--- config.mk ---
export PLATFORM = asap7
export DESIGN_NAME = shift_bus_scheduler_flat
export DESIGN_NICKNAME = d
export VERILOG_FILES = /design/src/rtl/shift_bus_scheduler_if.sv /design/src/rtl/shift_bus_scheduler.sv /design/src/flat_wrapper.sv
export SDC_FILE = /design/constraint.sdc
export NUM_CORES = 1
export LEC_CHECK = 0
export BUFFER_PORTS_ARGS = -buffer_cell BUFx2_ASAP7_75t_R
export CORE_MARGIN = 1.2
export CORE_UTILIZATION = 35
export CORNER = TC
export DETAILED_ROUTE_END_ITERATION = 8
export GPL_TIMING_DRIVEN = 0
export REMOVE_ABC_BUFFERS = 1
export SETUP_SLACK_MARGIN = 5.0
export SLEW_MARGIN = 10
export SYNTH_ARGS = -nofsm -noshare
export SYNTH_HDL_FRONTEND = slang
export SYNTH_SLANG_ARGS = --single-unit
--- constraint.sdc ---
# times in ps, capacitances in fF
create_clock -name clk -period 320 [get_ports clk]
set_clock_uncertainty 15 [all_clocks]
set_input_delay 64 -clock clk [delete_from_list [all_inputs] [get_ports clk]]
set_output_delay 64 -clock clk [all_outputs]
set_load 5 [all_outputs]
--- src/rtl/shift_bus_scheduler_if.sv ---
`timescale 1ns/1ps
// -----------------------------------------------------------------------------
// shift_bus_scheduler_if
// Bundle of every signal between the shift-chain scheduler and its two users
// (shift_in = read engine, shift_out = write engine) plus the chain pins.
//
// Handshake: req_X is a level request that the user holds until done_X or
// timeout_err. The scheduler answers with go_X held high until the engine
// signals acceptance by sampling ready_X low; the transfer is complete when
// ready_X is sampled high again. A transfer counts as accepted only on the
// clk edge where go_X=1 and ready_X=0; it counts as finished only on the edge
// where ready_X=1 after acceptance.
//
// Signals
//   action_pulse     tick from the clocker, timeout time base
//   req_read/write   level requests from the users
//   ready_read/write engine idle flags (1 = idle)
//   read/write_shift_clk  engine shift clocks
//   go_read/write    start strobes to the engines
//   shift_clk        chain shift clock
//   n_oe             chain input-buffer enable (active low)
//   owner            00 none, 01 read, 10 write
//   busy             scheduler not idle
//   done_read/write  completion pulses
//   timeout_err      abort pulse
//   state_dbg        raw FSM state for checkers
// -----------------------------------------------------------------------------
interface shift_bus_scheduler_if;
  logic       action_pulse;
  logic       req_read;
  logic       req_write;
  logic       ready_read;
  logic       ready_write;
  logic       read_shift_clk;
  logic       write_shift_clk;
  logic       go_read;
  logic       go_write;
  logic       shift_clk;
  logic       n_oe;
  logic [1:0] owner;
  logic       busy;
  logic       done_read;
  logic       done_write;
  logic       timeout_err;
  logic [2:0] state_dbg;

  // Scheduler side
  modport slave (
    input  action_pulse, req_read, req_write, ready_read, ready_write,
           read_shift_clk, write_shift_clk,
    output go_read, go_write, shift_clk, n_oe, owner, busy,
           done_read, done_write, timeout_err, state_dbg
  );

  // User / engine side
  modport master (
    output action_pulse, req_read, req_write, ready_read, ready_write,
           read_shift_clk, write_shift_clk,
    input  go_read, go_write, shift_clk, n_oe, owner, busy,
           done_read, done_write, timeout_err, state_dbg
  );
endinterface

--- src/rtl/shift_bus_scheduler.sv ---
`timescale 1ns/1ps
// -----------------------------------------------------------------------------
// shift_bus_scheduler
// Shares one external shift chain between the read (shift_in) and write
// (shift_out) engines. Grants level requests round-robin, starts the owner's
// engine through the go/ready handshake, muxes the owner's shift clock onto the
// chain, leaves a guard gap after every transaction and aborts transfers that
// do not finish within TIMEOUT_TICKS action_pulse ticks.
//
// Ports
//   clk      system clock, all state on posedge
//   n_reset  synchronous active-low reset
//   bus      shift_bus_scheduler_if.slave (requests, engine handshake,
//            shift clocks, chain pins, status pulses, state_dbg)
// -----------------------------------------------------------------------------
module shift_bus_scheduler #(
  parameter int TIMEOUT_TICKS = 64,
  parameter int GUARD_CYCLES  = 4,
  parameter bit READ_FIRST    = 1'b1
) (
  input logic                  clk,
  input logic                  n_reset,
  shift_bus_scheduler_if.slave bus
);

  localparam int TMO_W = $clog2(TIMEOUT_TICKS + 1);
  localparam int GRD_W = $clog2(GUARD_CYCLES + 1);
  localparam logic [TMO_W-1:0] TMO_LIMIT = TMO_W'(TIMEOUT_TICKS);
  localparam logic [GRD_W-1:0] GRD_LAST  = GRD_W'(GUARD_CYCLES - 1);

  localparam logic [1:0] OWN_NONE  = 2'b00;
  localparam logic [1:0] OWN_READ  = 2'b01;
  localparam logic [1:0] OWN_WRITE = 2'b10;

  typedef enum logic [2:0] {
    IDLE    = 3'd0,
    RD_GO   = 3'd1,
    RD_BUSY = 3'd2,
    WR_GO   = 3'd3,
    WR_BUSY = 3'd4,
    GAP     = 3'd5
  } state_t;

  state_t           state_q, state_d;
  logic             go_read_q, go_read_d;
  logic             go_write_q, go_write_d;
  logic [1:0]       owner_q, owner_d;
  logic             n_oe_q, n_oe_d;
  logic             done_read_q, done_read_d;
  logic             done_write_q, done_write_d;
  logic             timeout_q, timeout_d;
  logic             last_wr_q, last_wr_d;   // 1: write was served last
  logic [TMO_W-1:0] tmo_q, tmo_d;
  logic [GRD_W-1:0] grd_q, grd_d;

  logic [TMO_W-1:0] tmo_inc;
  logic             tmo_hit;
  logic             finish;                 // leave the transaction for GAP

  always_comb begin
    tmo_inc = tmo_q + TMO_W'(bus.action_pulse);
    tmo_hit = (tmo_inc == TMO_LIMIT);
  end

  always_comb begin
    state_d      = state_q;
    go_read_d    = go_read_q;
    go_write_d   = go_write_q;
    owner_d      = owner_q;
    n_oe_d       = n_oe_q;
    done_read_d  = 1'b0;
    done_write_d = 1'b0;
    timeout_d    = 1'b0;
    last_wr_d    = last_wr_q;
    tmo_d        = tmo_q;
    grd_d        = grd_q;
    finish       = 1'b0;

    case (state_q)
      IDLE: begin
        // Under contention the side not served last wins.
        if (bus.req_read && (!bus.req_write || last_wr_q)) begin
          state_d   = RD_GO;
          go_read_d = 1'b1;
          owner_d   = OWN_READ;
          n_oe_d    = 1'b0;
          tmo_d     = '0;
        end else if (bus.req_write) begin
          state_d    = WR_GO;
          go_write_d = 1'b1;
          owner_d    = OWN_WRITE;
          tmo_d      = '0;
        end
      end

      // In GO the abort takes priority over a late acceptance so the tick
      // counter can never run past its limit.
      RD_GO: begin
        tmo_d = tmo_inc;
        if (tmo_hit) begin
          timeout_d = 1'b1;
          last_wr_d = 1'b0;
          finish    = 1'b1;
        end else if (!bus.ready_read) begin
          state_d   = RD_BUSY;
          go_read_d = 1'b0;
        end
      end

      // In BUSY a completion seen on the abort edge wins.
      RD_BUSY: begin
        tmo_d = tmo_inc;
        if (bus.ready_read) begin
          done_read_d = 1'b1;
          last_wr_d   = 1'b0;
          finish      = 1'b1;
        end else if (tmo_hit) begin
          timeout_d = 1'b1;
          last_wr_d = 1'b0;
          finish    = 1'b1;
        end
      end

      WR_GO: begin
        tmo_d = tmo_inc;
        if (tmo_hit) begin
          timeout_d = 1'b1;
          last_wr_d = 1'b1;
          finish    = 1'b1;
        end else if (!bus.ready_write) begin
          state_d    = WR_BUSY;
          go_write_d = 1'b0;
        end
      end

      WR_BUSY: begin
        tmo_d = tmo_inc;
        if (bus.ready_write) begin
          done_write_d = 1'b1;
          last_wr_d    = 1'b1;
          finish       = 1'b1;
        end else if (tmo_hit) begin
          timeout_d = 1'b1;
          last_wr_d = 1'b1;
          finish    = 1'b1;
        end
      end

      GAP: begin
        grd_d = grd_q + GRD_W'(1);
        if (grd_q == GRD_LAST) begin
          state_d = IDLE;
        end
      end

      default: begin
        state_d = IDLE;
      end
    endcase

    // Every transaction ends the same way: release the chain and guard it.
    if (finish) begin
      state_d    = GAP;
      go_read_d  = 1'b0;
      go_write_d = 1'b0;
      owner_d    = OWN_NONE;
      n_oe_d     = 1'b1;
      grd_d      = '0;
    end
  end

  always_ff @(posedge clk) begin
    if (!n_reset) begin
      state_q      <= IDLE;
      go_read_q    <= 1'b0;
      go_write_q   <= 1'b0;
      owner_q      <= OWN_NONE;
      n_oe_q       <= 1'b1;
      done_read_q  <= 1'b0;
      done_write_q <= 1'b0;
      timeout_q    <= 1'b0;
      last_wr_q    <= READ_FIRST;
      tmo_q        <= '0;
      grd_q        <= '0;
    end else begin
      state_q      <= state_d;
      go_read_q    <= go_read_d;
      go_write_q   <= go_write_d;
      owner_q      <= owner_d;
      n_oe_q       <= n_oe_d;
      done_read_q  <= done_read_d;
      done_write_q <= done_write_d;
      timeout_q    <= timeout_d;
      last_wr_q    <= last_wr_d;
      tmo_q        <= tmo_d;
      grd_q        <= grd_d;
    end
  end

  assign bus.go_read     = go_read_q;
  assign bus.go_write    = go_write_q;
  assign bus.owner       = owner_q;
  assign bus.n_oe        = n_oe_q;
  assign bus.done_read   = done_read_q;
  assign bus.done_write  = done_write_q;
  assign bus.timeout_err = timeout_q;
  assign bus.busy        = (state_q != IDLE);
  assign bus.state_dbg   = state_q;

  // Chain clock comes straight from the owner register so it drops to 0 in
  // the same cycle ownership is released.
  assign bus.shift_clk = (owner_q == OWN_READ)  ? bus.read_shift_clk  :
                         (owner_q == OWN_WRITE) ? bus.write_shift_clk : 1'b0;

endmodule
--- src/flat_wrapper.sv ---
// flat-port wrapper written by rule: the top's interface ports become plain ports
module shift_bus_scheduler_flat 
#(
  parameter int TIMEOUT_TICKS = 64,
  parameter int GUARD_CYCLES  = 4,
  parameter bit READ_FIRST    = 1'b1
)
  (clk, n_reset, bus_action_pulse, bus_req_read, bus_req_write, bus_ready_read, bus_ready_write, bus_read_shift_clk, bus_write_shift_clk, bus_go_read, bus_go_write, bus_shift_clk, bus_n_oe, bus_owner, bus_busy, bus_done_read, bus_done_write, bus_timeout_err, bus_state_dbg);
  shift_bus_scheduler_if bus_i ();
  input logic clk;
  input logic n_reset;
  input wire logic [$bits(bus_i.action_pulse)-1:0] bus_action_pulse;
  input wire logic [$bits(bus_i.req_read)-1:0] bus_req_read;
  input wire logic [$bits(bus_i.req_write)-1:0] bus_req_write;
  input wire logic [$bits(bus_i.ready_read)-1:0] bus_ready_read;
  input wire logic [$bits(bus_i.ready_write)-1:0] bus_ready_write;
  input wire logic [$bits(bus_i.read_shift_clk)-1:0] bus_read_shift_clk;
  input wire logic [$bits(bus_i.write_shift_clk)-1:0] bus_write_shift_clk;
  output wire logic [$bits(bus_i.go_read)-1:0] bus_go_read;
  output wire logic [$bits(bus_i.go_write)-1:0] bus_go_write;
  output wire logic [$bits(bus_i.shift_clk)-1:0] bus_shift_clk;
  output wire logic [$bits(bus_i.n_oe)-1:0] bus_n_oe;
  output wire logic [$bits(bus_i.owner)-1:0] bus_owner;
  output wire logic [$bits(bus_i.busy)-1:0] bus_busy;
  output wire logic [$bits(bus_i.done_read)-1:0] bus_done_read;
  output wire logic [$bits(bus_i.done_write)-1:0] bus_done_write;
  output wire logic [$bits(bus_i.timeout_err)-1:0] bus_timeout_err;
  output wire logic [$bits(bus_i.state_dbg)-1:0] bus_state_dbg;
  assign bus_i.action_pulse = bus_action_pulse;
  assign bus_i.req_read = bus_req_read;
  assign bus_i.req_write = bus_req_write;
  assign bus_i.ready_read = bus_ready_read;
  assign bus_i.ready_write = bus_ready_write;
  assign bus_i.read_shift_clk = bus_read_shift_clk;
  assign bus_i.write_shift_clk = bus_write_shift_clk;
  assign bus_go_read = bus_i.go_read;
  assign bus_go_write = bus_i.go_write;
  assign bus_shift_clk = bus_i.shift_clk;
  assign bus_n_oe = bus_i.n_oe;
  assign bus_owner = bus_i.owner;
  assign bus_busy = bus_i.busy;
  assign bus_done_read = bus_i.done_read;
  assign bus_done_write = bus_i.done_write;
  assign bus_timeout_err = bus_i.timeout_err;
  assign bus_state_dbg = bus_i.state_dbg;
  shift_bus_scheduler #(.TIMEOUT_TICKS(TIMEOUT_TICKS), .GUARD_CYCLES(GUARD_CYCLES), .READ_FIRST(READ_FIRST)) u_core (.clk(clk), .n_reset(n_reset), .bus(bus_i));
endmodule
==> results.yml, run 1 <==
sta:
  slew_headroom_pct: 80.5
  drv_slew: 0
  hold_violations: 0
  post-route-period-util_pct: 93.8
  setup-violations-final: 0
  tightestPinTransition_ps: 62.5
  period_needed_ps: 300
  holdWs_ps: 14.1
  fin_setup_tns_ps: 0
  grt_setup_unrepaired: "no"
  fmax_ghz: 3.33
layout:
  area_delta_synth_final_pct: 16.3
  fin_nets: 187
  instances_no_fill: 229
  drive_gt1_share_pct: 39.5
  n_antenna_cell: 0
clocking:
  clock-sinks: 22
  hold_buffers: 0
  cts_made_buffers: 3
  root_buffer: "BUFx2"
  clk_latency_ps: 51
  cts_tree: "built"
  clock_path_buffers: 2
  htree_num_levels: 1
  clkTransAtPathRegs_ps: 44
critical_path:
  cp_max_fo: 9
  worstPathArrival_ps: 221
  path_delay_family: "flip-flops"
  crit_type: "reg2out"
  startpoint: "u_core.bus.state_dbg[2]"
  reg2reg_to: "u_core.tmo_q[1]"
  r2r_start: "u_core.bus.state_dbg[2]"
  cp_slowest_stage_delay_ps: 82
  r2r_slack_ps: 23
  cp.depth: 3
  reg2reg_depth: 5
  crit_path_end: "bus_busy"
  worst-path-buf-inv: 2
  path_cells: "AND3x1 > INVx1 > BUFx2"
  setup.worst_path.end_class: "primary output"
  critPathLaunchType: "flip-flop"
  critPathRequiredTime_ps: 241
  cpMaxStageDelayCell: "DFFHQNx2"
run_status:
  status: "finished, final reports clean"
power_and_ir_drop:
  p_sw_share_pct: 43.7
  p_leak_nw: 18.7
  p_clk_share_pct: 9.5
  pwr-share-seq_pct: 31.8
  internal_power_uw: 228
  powerDensity_mw_per_mm2: 18200
  combPwrFrac_pct: 58.7
  power_switching_uw: 177
  ir_drop_v: 0.00374
  finalPower_uw: 406
route:
  routedWlPerCell_um: 1.57
  wl_um: 360
  vias_per_cell: 6.41
  dr.pass1.iters: 3
  drtIter0Drc: 24
  route.detailed.drc: 0
  vias: 1469
  ant_nets: 0
global_routing:
  grt_pass1_vias: 1307
  grt_max_degree: 19
  grt_usage_pct: 4.68
  grt_overflow: 0
  grt_pass1_wl_um: 601
synthesis:
  ys_warn_count: 1
  seq_area_frac_synth_pct: 33.4
  ys_async_sr_fraction_pct: 0
  synth_fa_ha_area_share_pct: 0
  synthCells: 154
  synth_compound_area_share_pct: 28.7
  synth.avg_cell_area_sq_um: 0.125
  ys.flop_type: "DFFHQNx1"
  synth_comb_area_leader: "compound AO/OA/AOI/OAI gates"
  synth_cell_type_count: 33
  netlist_area_sq_um: 19.2
  synth-xor-area-share_pct: 2.51
  yosys.area_share.simple_pct: 26.3
  ys_ff_latch: 22
floorplan:
  die-area_sq_um: 96.1
  initial_utilization_pct: 37.2
  die_w_um: 9.80
  num_rows: 26
  die_h_um: 9.80
  ioPinCount: 22
  fp.coreArea_sq_um: 51.6
job:
  cap_violations: 0
min_path:
  hold_class: "in2reg"
placed_design:
  dpl.cell_count: 220
  gp_congestion: 0.530
  portBuffers: 21
  place_hpwl_um: 270
[area by class of cell]
| class | instances | area (sq um) |
|---|---|---|
| multi-input cells | 102 | 11.0 |
| well taps | 52 | 1.52 |
| inverters | 23 | 1.04 |
| repair buffers | 26 | 1.97 |
| clock buffers | 3 | 0.219 |
| clock inverters | 1 | 0.0729 |
| fillers | 264 | 29.2 |
| flip-flops and latches | 22 | 6.46 |
[cell usage after synthesis, types with 3 or more instances]
cell type	instances	share of area (%)
DFFHQNx1	22	33
OA21x2	8	4.3
OR3x1	4	1.8
AND3x1	13	5.9
NAND2x1	5	2.3
OR4x1	4	2.1
AO21x1	13	5.9
AND2x2	9	4.1
NOR2x1	6	2.7
AOI211x1	3	2.7
OAI21x1	3	1.8
XNOR2x2	3	2.5
INVx1	21	4.8
BUFx3	3	1.4
AND4x1	5	2.7
OA211x2	9	5.5
[through the flow]
| stage | util [%] | setup WS (ps) | cell area [sq um] |
|---|---|---|---|
| after floorplan | - | 27.7 | 18.5 |
| after global placement | 41.8 | 3.25 | 21.5 |
| after detailed placement | 41.8 | -0.805 | 21.5 |
| after CTS | 42.4 | 4.62 | 21.9 |
| after global routing | 43.3 | 11.1 | 22.3 |
| final | 43.3 | 19.9 | 22.3 |
[timing repair]
item | in CTS | in global routing
gates resized for setup | 2 | 1
endpoints found under the setup margin | 6 | 3
gates cloned | 0 | 0
setup buffers | 0 | 5
[sequential cells by signal (all words and copies together), names as in the netlist]
register / count
u_core.bus.done_write: 1
u_core.bus.go_write: 1
u_core.last_wr_q: 1
u_core.grd_q: 3
u_core.bus.timeout_err: 1
u_core.bus.state_dbg: 3
u_core.tmo_q: 7
u_core.bus.n_oe: 1
u_core.bus.go_read: 1
u_core.bus.owner: 2
u_core.bus.done_read: 1
[worst min-delay path by stage]
stage	from	end	depth (start not counted)
2_1_floorplan	n_reset	u_core.bus.done_read	1
3_3_place_gp	u_core.bus.n_oe	u_core.bus.n_oe	2
3_5_place_dp	u_core.bus.n_oe	u_core.bus.n_oe	2
4_1_cts	bus_ready_write	u_core.bus.done_write	2
5_1_grt	bus_ready_write	u_core.bus.done_write	2
6_report	bus_ready_write	u_core.bus.done_write	2
[logic make-up (layout without fill, tap and decap cells)]
logic type             after synthesis  after routing
buffers and inverters               30             53
flip-flops                          22             22
AO/OA/AOI/OAI                       47             47
XOR/XNOR                             3              3
AND/OR/NAND/NOR                     52             52
[power by group through the flow]
stage | combinational (mW) | sequential (mW) | clock (mW)
CTS | 0.221 | 0.136 | 0.0391
finish | 0.238 | 0.129 | 0.0386
floorplan | 0.181 | 0.136 | 0
detailed placement | 0.220 | 0.139 | 0
global route | 0.251 | 0.131 | 0.0417
global placement | 0.219 | 0.139 | 0
[layout by cell type (no fill, tap or decap)]
cell | Yosys | final
OA211x2 | 9 | 9
OAI22x1 | 1 | 1
AND5x2 | 1 | 1
OA21x2 | 8 | 8
AO21x2 | 1 | 1
AO22x1 | 1 | 1
NOR3x1 | 1 | 1
AND4x1 | 5 | 5
OR2x2 | 1 | 1
AND2x2 | 9 | 9
AOI211x1 | 3 | 3
NOR2x1 | 6 | 6
XNOR2x2 | 3 | 3
OA22x2 | 1 | 1
BUFx2 | 2 | 24
AO21x1 | 13 | 13
OR4x1 | 4 | 4
INVx3 | 0 | 1
DFFHQNx2 | 0 | 3
OAI21x1 | 3 | 3
OR3x1 | 4 | 4
AND5x1 | 2 | 2
OR5x1 | 1 | 1
AO32x1 | 1 | 1
DFFHQNx1 | 22 | 19
AO221x1 | 2 | 2
AOI21x1 | 2 | 2
AO31x2 | 1 | 1
NAND2x1 | 5 | 5
BUFx3 | 3 | 5
AND3x1 | 13 | 13
AO211x2 | 1 | 1
INVx2 | 2 | 2
INVx1 | 21 | 21
[metal layers]
metal,track usage (%),wire length (um)
M7,0,0
M2,11.0,155
M3,8.88,172
M6,0,0
M5,0.950,7
M4,1.83,25
Power figures use the tool's default switching activity.
==> run 2, diff against run 1 <==
CORE_UTILIZATION = 50   (was 35)
PLACE_DENSITY = 0.73   (was unset)
SKIP_LAST_GASP = 1   (was unset)
==> results.yml, run 2 (synthesis results as in run 1) <==
clocking:
  clock-sinks: 22
  cts_tree: "built"
  clk_latency_ps: 48
  hold_buffers: 0
  cts_made_buffers: 3
  htree_num_levels: 1
  clkTransAtPathRegs_ps: 39
  root_buffer: "BUFx2"
  clock_path_buffers: 2
placed_design:
  place_area_sq_um: 21.3
  dpl.cell_count: 212
  gp_congestion: 0.489
  portBuffers: 21
  place_hpwl_um: 265
floorplan:
  ioPinCount: 22
  die-area_sq_um: 73.9
  die_h_um: 8.59
  initial_utilization_pct: 52.9
  num_rows: 22
  fp.coreArea_sq_um: 36.2
  die_w_um: 8.59
critical_path:
  path_cells: "AND2x2 > XNOR2x2 > NOR2x1 > OR3x1 > OA211x2"
  crit_type: "reg2reg"
  critPathLaunchType: "flip-flop"
  setup.worst_path.end_class: "flip-flop"
  cp_slowest_stage_delay_ps: 84
  worstPathArrival_ps: 338
  path_delay_family: "simple AND/OR/NAND/NOR gates"
  worst-path-buf-inv: 0
  critPathRequiredTime_ps: 352
  cp_max_fo: 16
  cpMaxStageDelayCell: "DFFHQNx2"
route:
  routedWlPerCell_um: 1.64
  drtIter0Drc: 41
  route.detailed.drc: 0
  wl_um: 363
  ant_nets: 0
  vias_per_cell: 6.70
  vias: 1487
  dr.pass1.iters: 4
global_routing:
  grt_overflow: 0
  grt_max_degree: 19
  grt_usage_pct: 5.91
  grt_pass1_vias: 1364
  grt_pass1_wl_um: 588
sta:
  tightestPinTransition_ps: 71.2
  post-route-period-util_pct: 95.5
  slew_headroom_pct: 77.7
  period_needed_ps: 306
  hold_violations: 0
  fmax_ghz: 3.27
  drv_slew: 0
  grt_setup_unrepaired: "no"
  setup-violations-final: 0
  fin_setup_tns_ps: 0
layout:
  largest-register: "u_core.tmo_q"
  final_cell_mix: "24 x BUFx2, 21 x INVx1, 20 x DFFHQNx1, 13 x AND3x1, 13 x AO21x1"
  fin_nets: 189
  drive_gt1_share_pct: 39.3
  area_delta_synth_final_pct: 15.5
  n_antenna_cell: 0
  instances_no_fill: 222
  largest_reg_flops: 7
  design_area_sq_um: 22.2
  mostFrequentLayoutCell: "BUFx2"
  fillers: 202
power_and_ir_drop:
  powerDensity_mw_per_mm2: 18500
  p_leak_nw: 18.8
  pwr-share-seq_pct: 32.0
  ir_drop_v: 0.00431
  p_clk_share_pct: 8.4
  power_switching_uw: 178
  internal_power_uw: 231
  combPwrFrac_pct: 59.5
  p_sw_share_pct: 43.5
min_path:
  hold_class: "in2reg"
run_status:
  status: "finished, final reports clean"
job:
  cap_violations: 0
-- run 2: area by class of cell --
type                    count  area, sq um  share of cell area (%)
well taps                  44         1.28                    5.79
repair buffers             28         2.14                    9.67
inverters                  23         1.04                    4.67
clock buffers               3        0.219                   0.987
multi-input cells         102         11.0                    49.8
flip-flops and latches     22         6.44                    29.1
-- run 2: stage by stage --
step | setup slack [ps] | power [mW] | utilization [%] | hold slack [ps]
after floorplan | 27.7 | 0.317 | - | 50.9
after global placement | 2.41 | 0.357 | 58.8 | 51.1
after detailed placement | -1.21 | 0.360 | 58.8 | 52.2
after CTS | 5.83 | 0.391 | 59.5 | 19.9
after global routing | 7.80 | 0.424 | 61.1 | 17.9
final | 14.3 | 0.410 | 61.1 | 20.3
-- run 2: layer usage --
layer,wire length (um),track usage (%)
M7,0,0
M6,0,0
M5,19,2.89
M4,20,0.980
M3,179,11.8
M2,145,12.9
-- run 2: worst paths after layout --
path | from | to | slack [ps] | depth (start not counted)
setup / recovery | u_core.bus.state_dbg[1] | u_core.tmo_q[2] | 14 | 5
hold / removal | bus_ready_write | u_core.bus.done_write | 20 | 2
setup reg to reg | u_core.bus.state_dbg[1] | u_core.tmo_q[2] | 14 | 5
hold reg to reg | u_core.bus.n_oe | u_core.bus.n_oe | 51 | 2
-- run 2: power by group through the flow --
stage	Sequential, mW	Clock, mW	Combinational, mW
floorplan	0.136	0	0.181
global placement	0.139	0	0.218
detailed placement	0.140	0	0.220
CTS	0.136	0.0343	0.221
global route	0.133	0.0380	0.254
finish	0.131	0.0346	0.244
-- run 2: timing repair --
item / 4_1_cts / 5_1_grt
gates resized for setup: 2 / 0
setup endpoints to repair: 5 / 2
setup buffers: 0 / 7
pin swaps: 0 / 0
endpoints found under the hold margin: 0 / 0
==> run 3, diff against run 2 <==
CAP_MARGIN = 15   (was unset)
CORE_MARGIN = unset   (was 1.2)
==> results.yml, run 3 (synthesis results as in run 1) <==
run_status:
  status: "finished, final reports clean"
clocking:
  htree_num_levels: 1
  clkTransAtPathRegs_ps: 35
  root_buffer: "BUFx2"
  clock_path_buffers: 2
  clock-sinks: 22
  clk_latency_ps: 46
  cts_tree: "built"
  cts_made_buffers: 3
critical_path:
  critPathRequiredTime_ps: 350
  cp_slowest_stage_delay_ps: 88
  cp_max_fo: 16
  setup.worst_path.end_class: "flip-flop"
  cpMaxStageDelayCell: "DFFHQNx2"
  critPathLaunchType: "flip-flop"
  path_cells: "AND2x2 > XNOR2x2 > NOR2x1 > OR3x1 > OA211x2"
  worstPathArrival_ps: 339
  crit_type: "reg2reg"
floorplan:
  num_rows: 22
  die_w_um: 8.19
  initial_utilization_pct: 52.5
  die-area_sq_um: 67.1
  die_h_um: 8.19
  fp.coreArea_sq_um: 36.6
  ioPinCount: 22
layout:
  final_cell_mix: "24 x BUFx2, 21 x INVx1, 20 x DFFHQNx1, 13 x AND3x1, 13 x AO21x1"
  largest-register: "u_core.tmo_q"
  drive_gt1_share_pct: 38.3
  fin_nets: 186
  mostFrequentLayoutCell: "BUFx2"
  n_antenna_cell: 0
  area_delta_synth_final_pct: 14.1
  largest_reg_flops: 7
power_and_ir_drop:
  ir_drop_v: 0.00411
  p_leak_nw: 18.4
  powerDensity_mw_per_mm2: 18200
sta:
  grt_setup_unrepaired: "no"
  tightestPinTransition_ps: 72.7
  hold_violations: 0
  fmax_ghz: 3.24
  post-route-period-util_pct: 96.5
  drv_slew: 0
  period_needed_ps: 309
  slew_headroom_pct: 77.3
  setup-violations-final: 0
  holdWs_ps: 21.2
  fin_setup_tns_ps: 0
route:
  route.detailed.drc: 0
  wl_m2_um: 124
  drtIter0Drc: 27
  routedWlPerCell_um: 1.55
  m4_length_um: 26
  vias: 1421
  ant_nets: 0
  wl_m3_um: 175
  vias_per_cell: 6.49
  wl_um: 340
  dr.pass1.iters: 3
global_routing:
  grt_usage_pct: 6.47
  grt_max_degree: 19
  grt_pass1_vias: 1369
  grt_overflow: 0
  grt_pass1_wl_um: 568
min_path:
  hold_class: "in2reg"
placed_design:
  portBuffers: 21
  gp_congestion: 0.464
  place_hpwl_um: 262
job:
  cap_violations: 0
==> run 3: metrics by stage <==
step,area (sq um),instances,util (%),total power [mW],setup slack (ps)
floorplan,18.5,147,-,0.317,27.7
global placement,21.3,212,58.3,0.356,5.11
detailed placement,21.3,212,58.3,0.358,2.19
CTS,21.5,215,58.9,0.390,11.9
global route,21.9,219,59.9,0.413,5.58
finish,21.9,219,59.9,0.399,11.1
==> run 3: metal layers <==
layer	track usage [%]	vias up	share of wire, %
M5	2.51	0	3.8
M6	0	0	0
M3	14.0	74	51
M4	1.90	17	7.6
M2	13.0	738	36
M7	0	-	0
M1	-	592	-
==> run 3: area by class of cell <==
type,count,area [sq um]
flip-flops and latches,22,6.44
fillers,221,14.7
repair buffers,25,1.88
clock buffers,3,0.219
well taps,44,1.28
inverters,23,1.04
multi-input cells,102,11.0
==> run 3: critical path, delay by kind of cell (launching register included) <==
family           cells  cell delay [ps]
AND/OR/NAND/NOR      3              115
flip-flops           1               88
XOR/XNOR             1               52
AO/OA/AOI/OAI        1               35
==> run 3: path summary, 6_finish.rpt <==
kind	end	depth (start not counted)	start	slack (ps)
worst max register to register	u_core.tmo_q[2]	5	u_core.bus.state_dbg[1]	11
worst min-delay path	u_core.bus.done_write	2	bus_ready_write	21
worst min register to register	u_core.bus.n_oe	2	u_core.bus.n_oe	49
worst max-delay path	u_core.tmo_q[2]	5	u_core.bus.state_dbg[1]	11
==> run 3: report_power, final <==
part | leakage [nW] | total [mW] | internal [mW] | switching, mW
clock network | 0.205 | 0.0327 | 0.00984 | 0.0229
logic | 13.2 | 0.233 | 0.103 | 0.130
registers | 4.98 | 0.133 | 0.113 | 0.0196
total | 18.4 | 0.399 | 0.226 | 0.173
==> run 3: timing repair <==
item	4_1_cts	5_1_grt
gates cloned	0	0
setup buffers	0	4
hold buffers	0	0
gates resized for setup	2	0
endpoints found under the setup margin	3	2
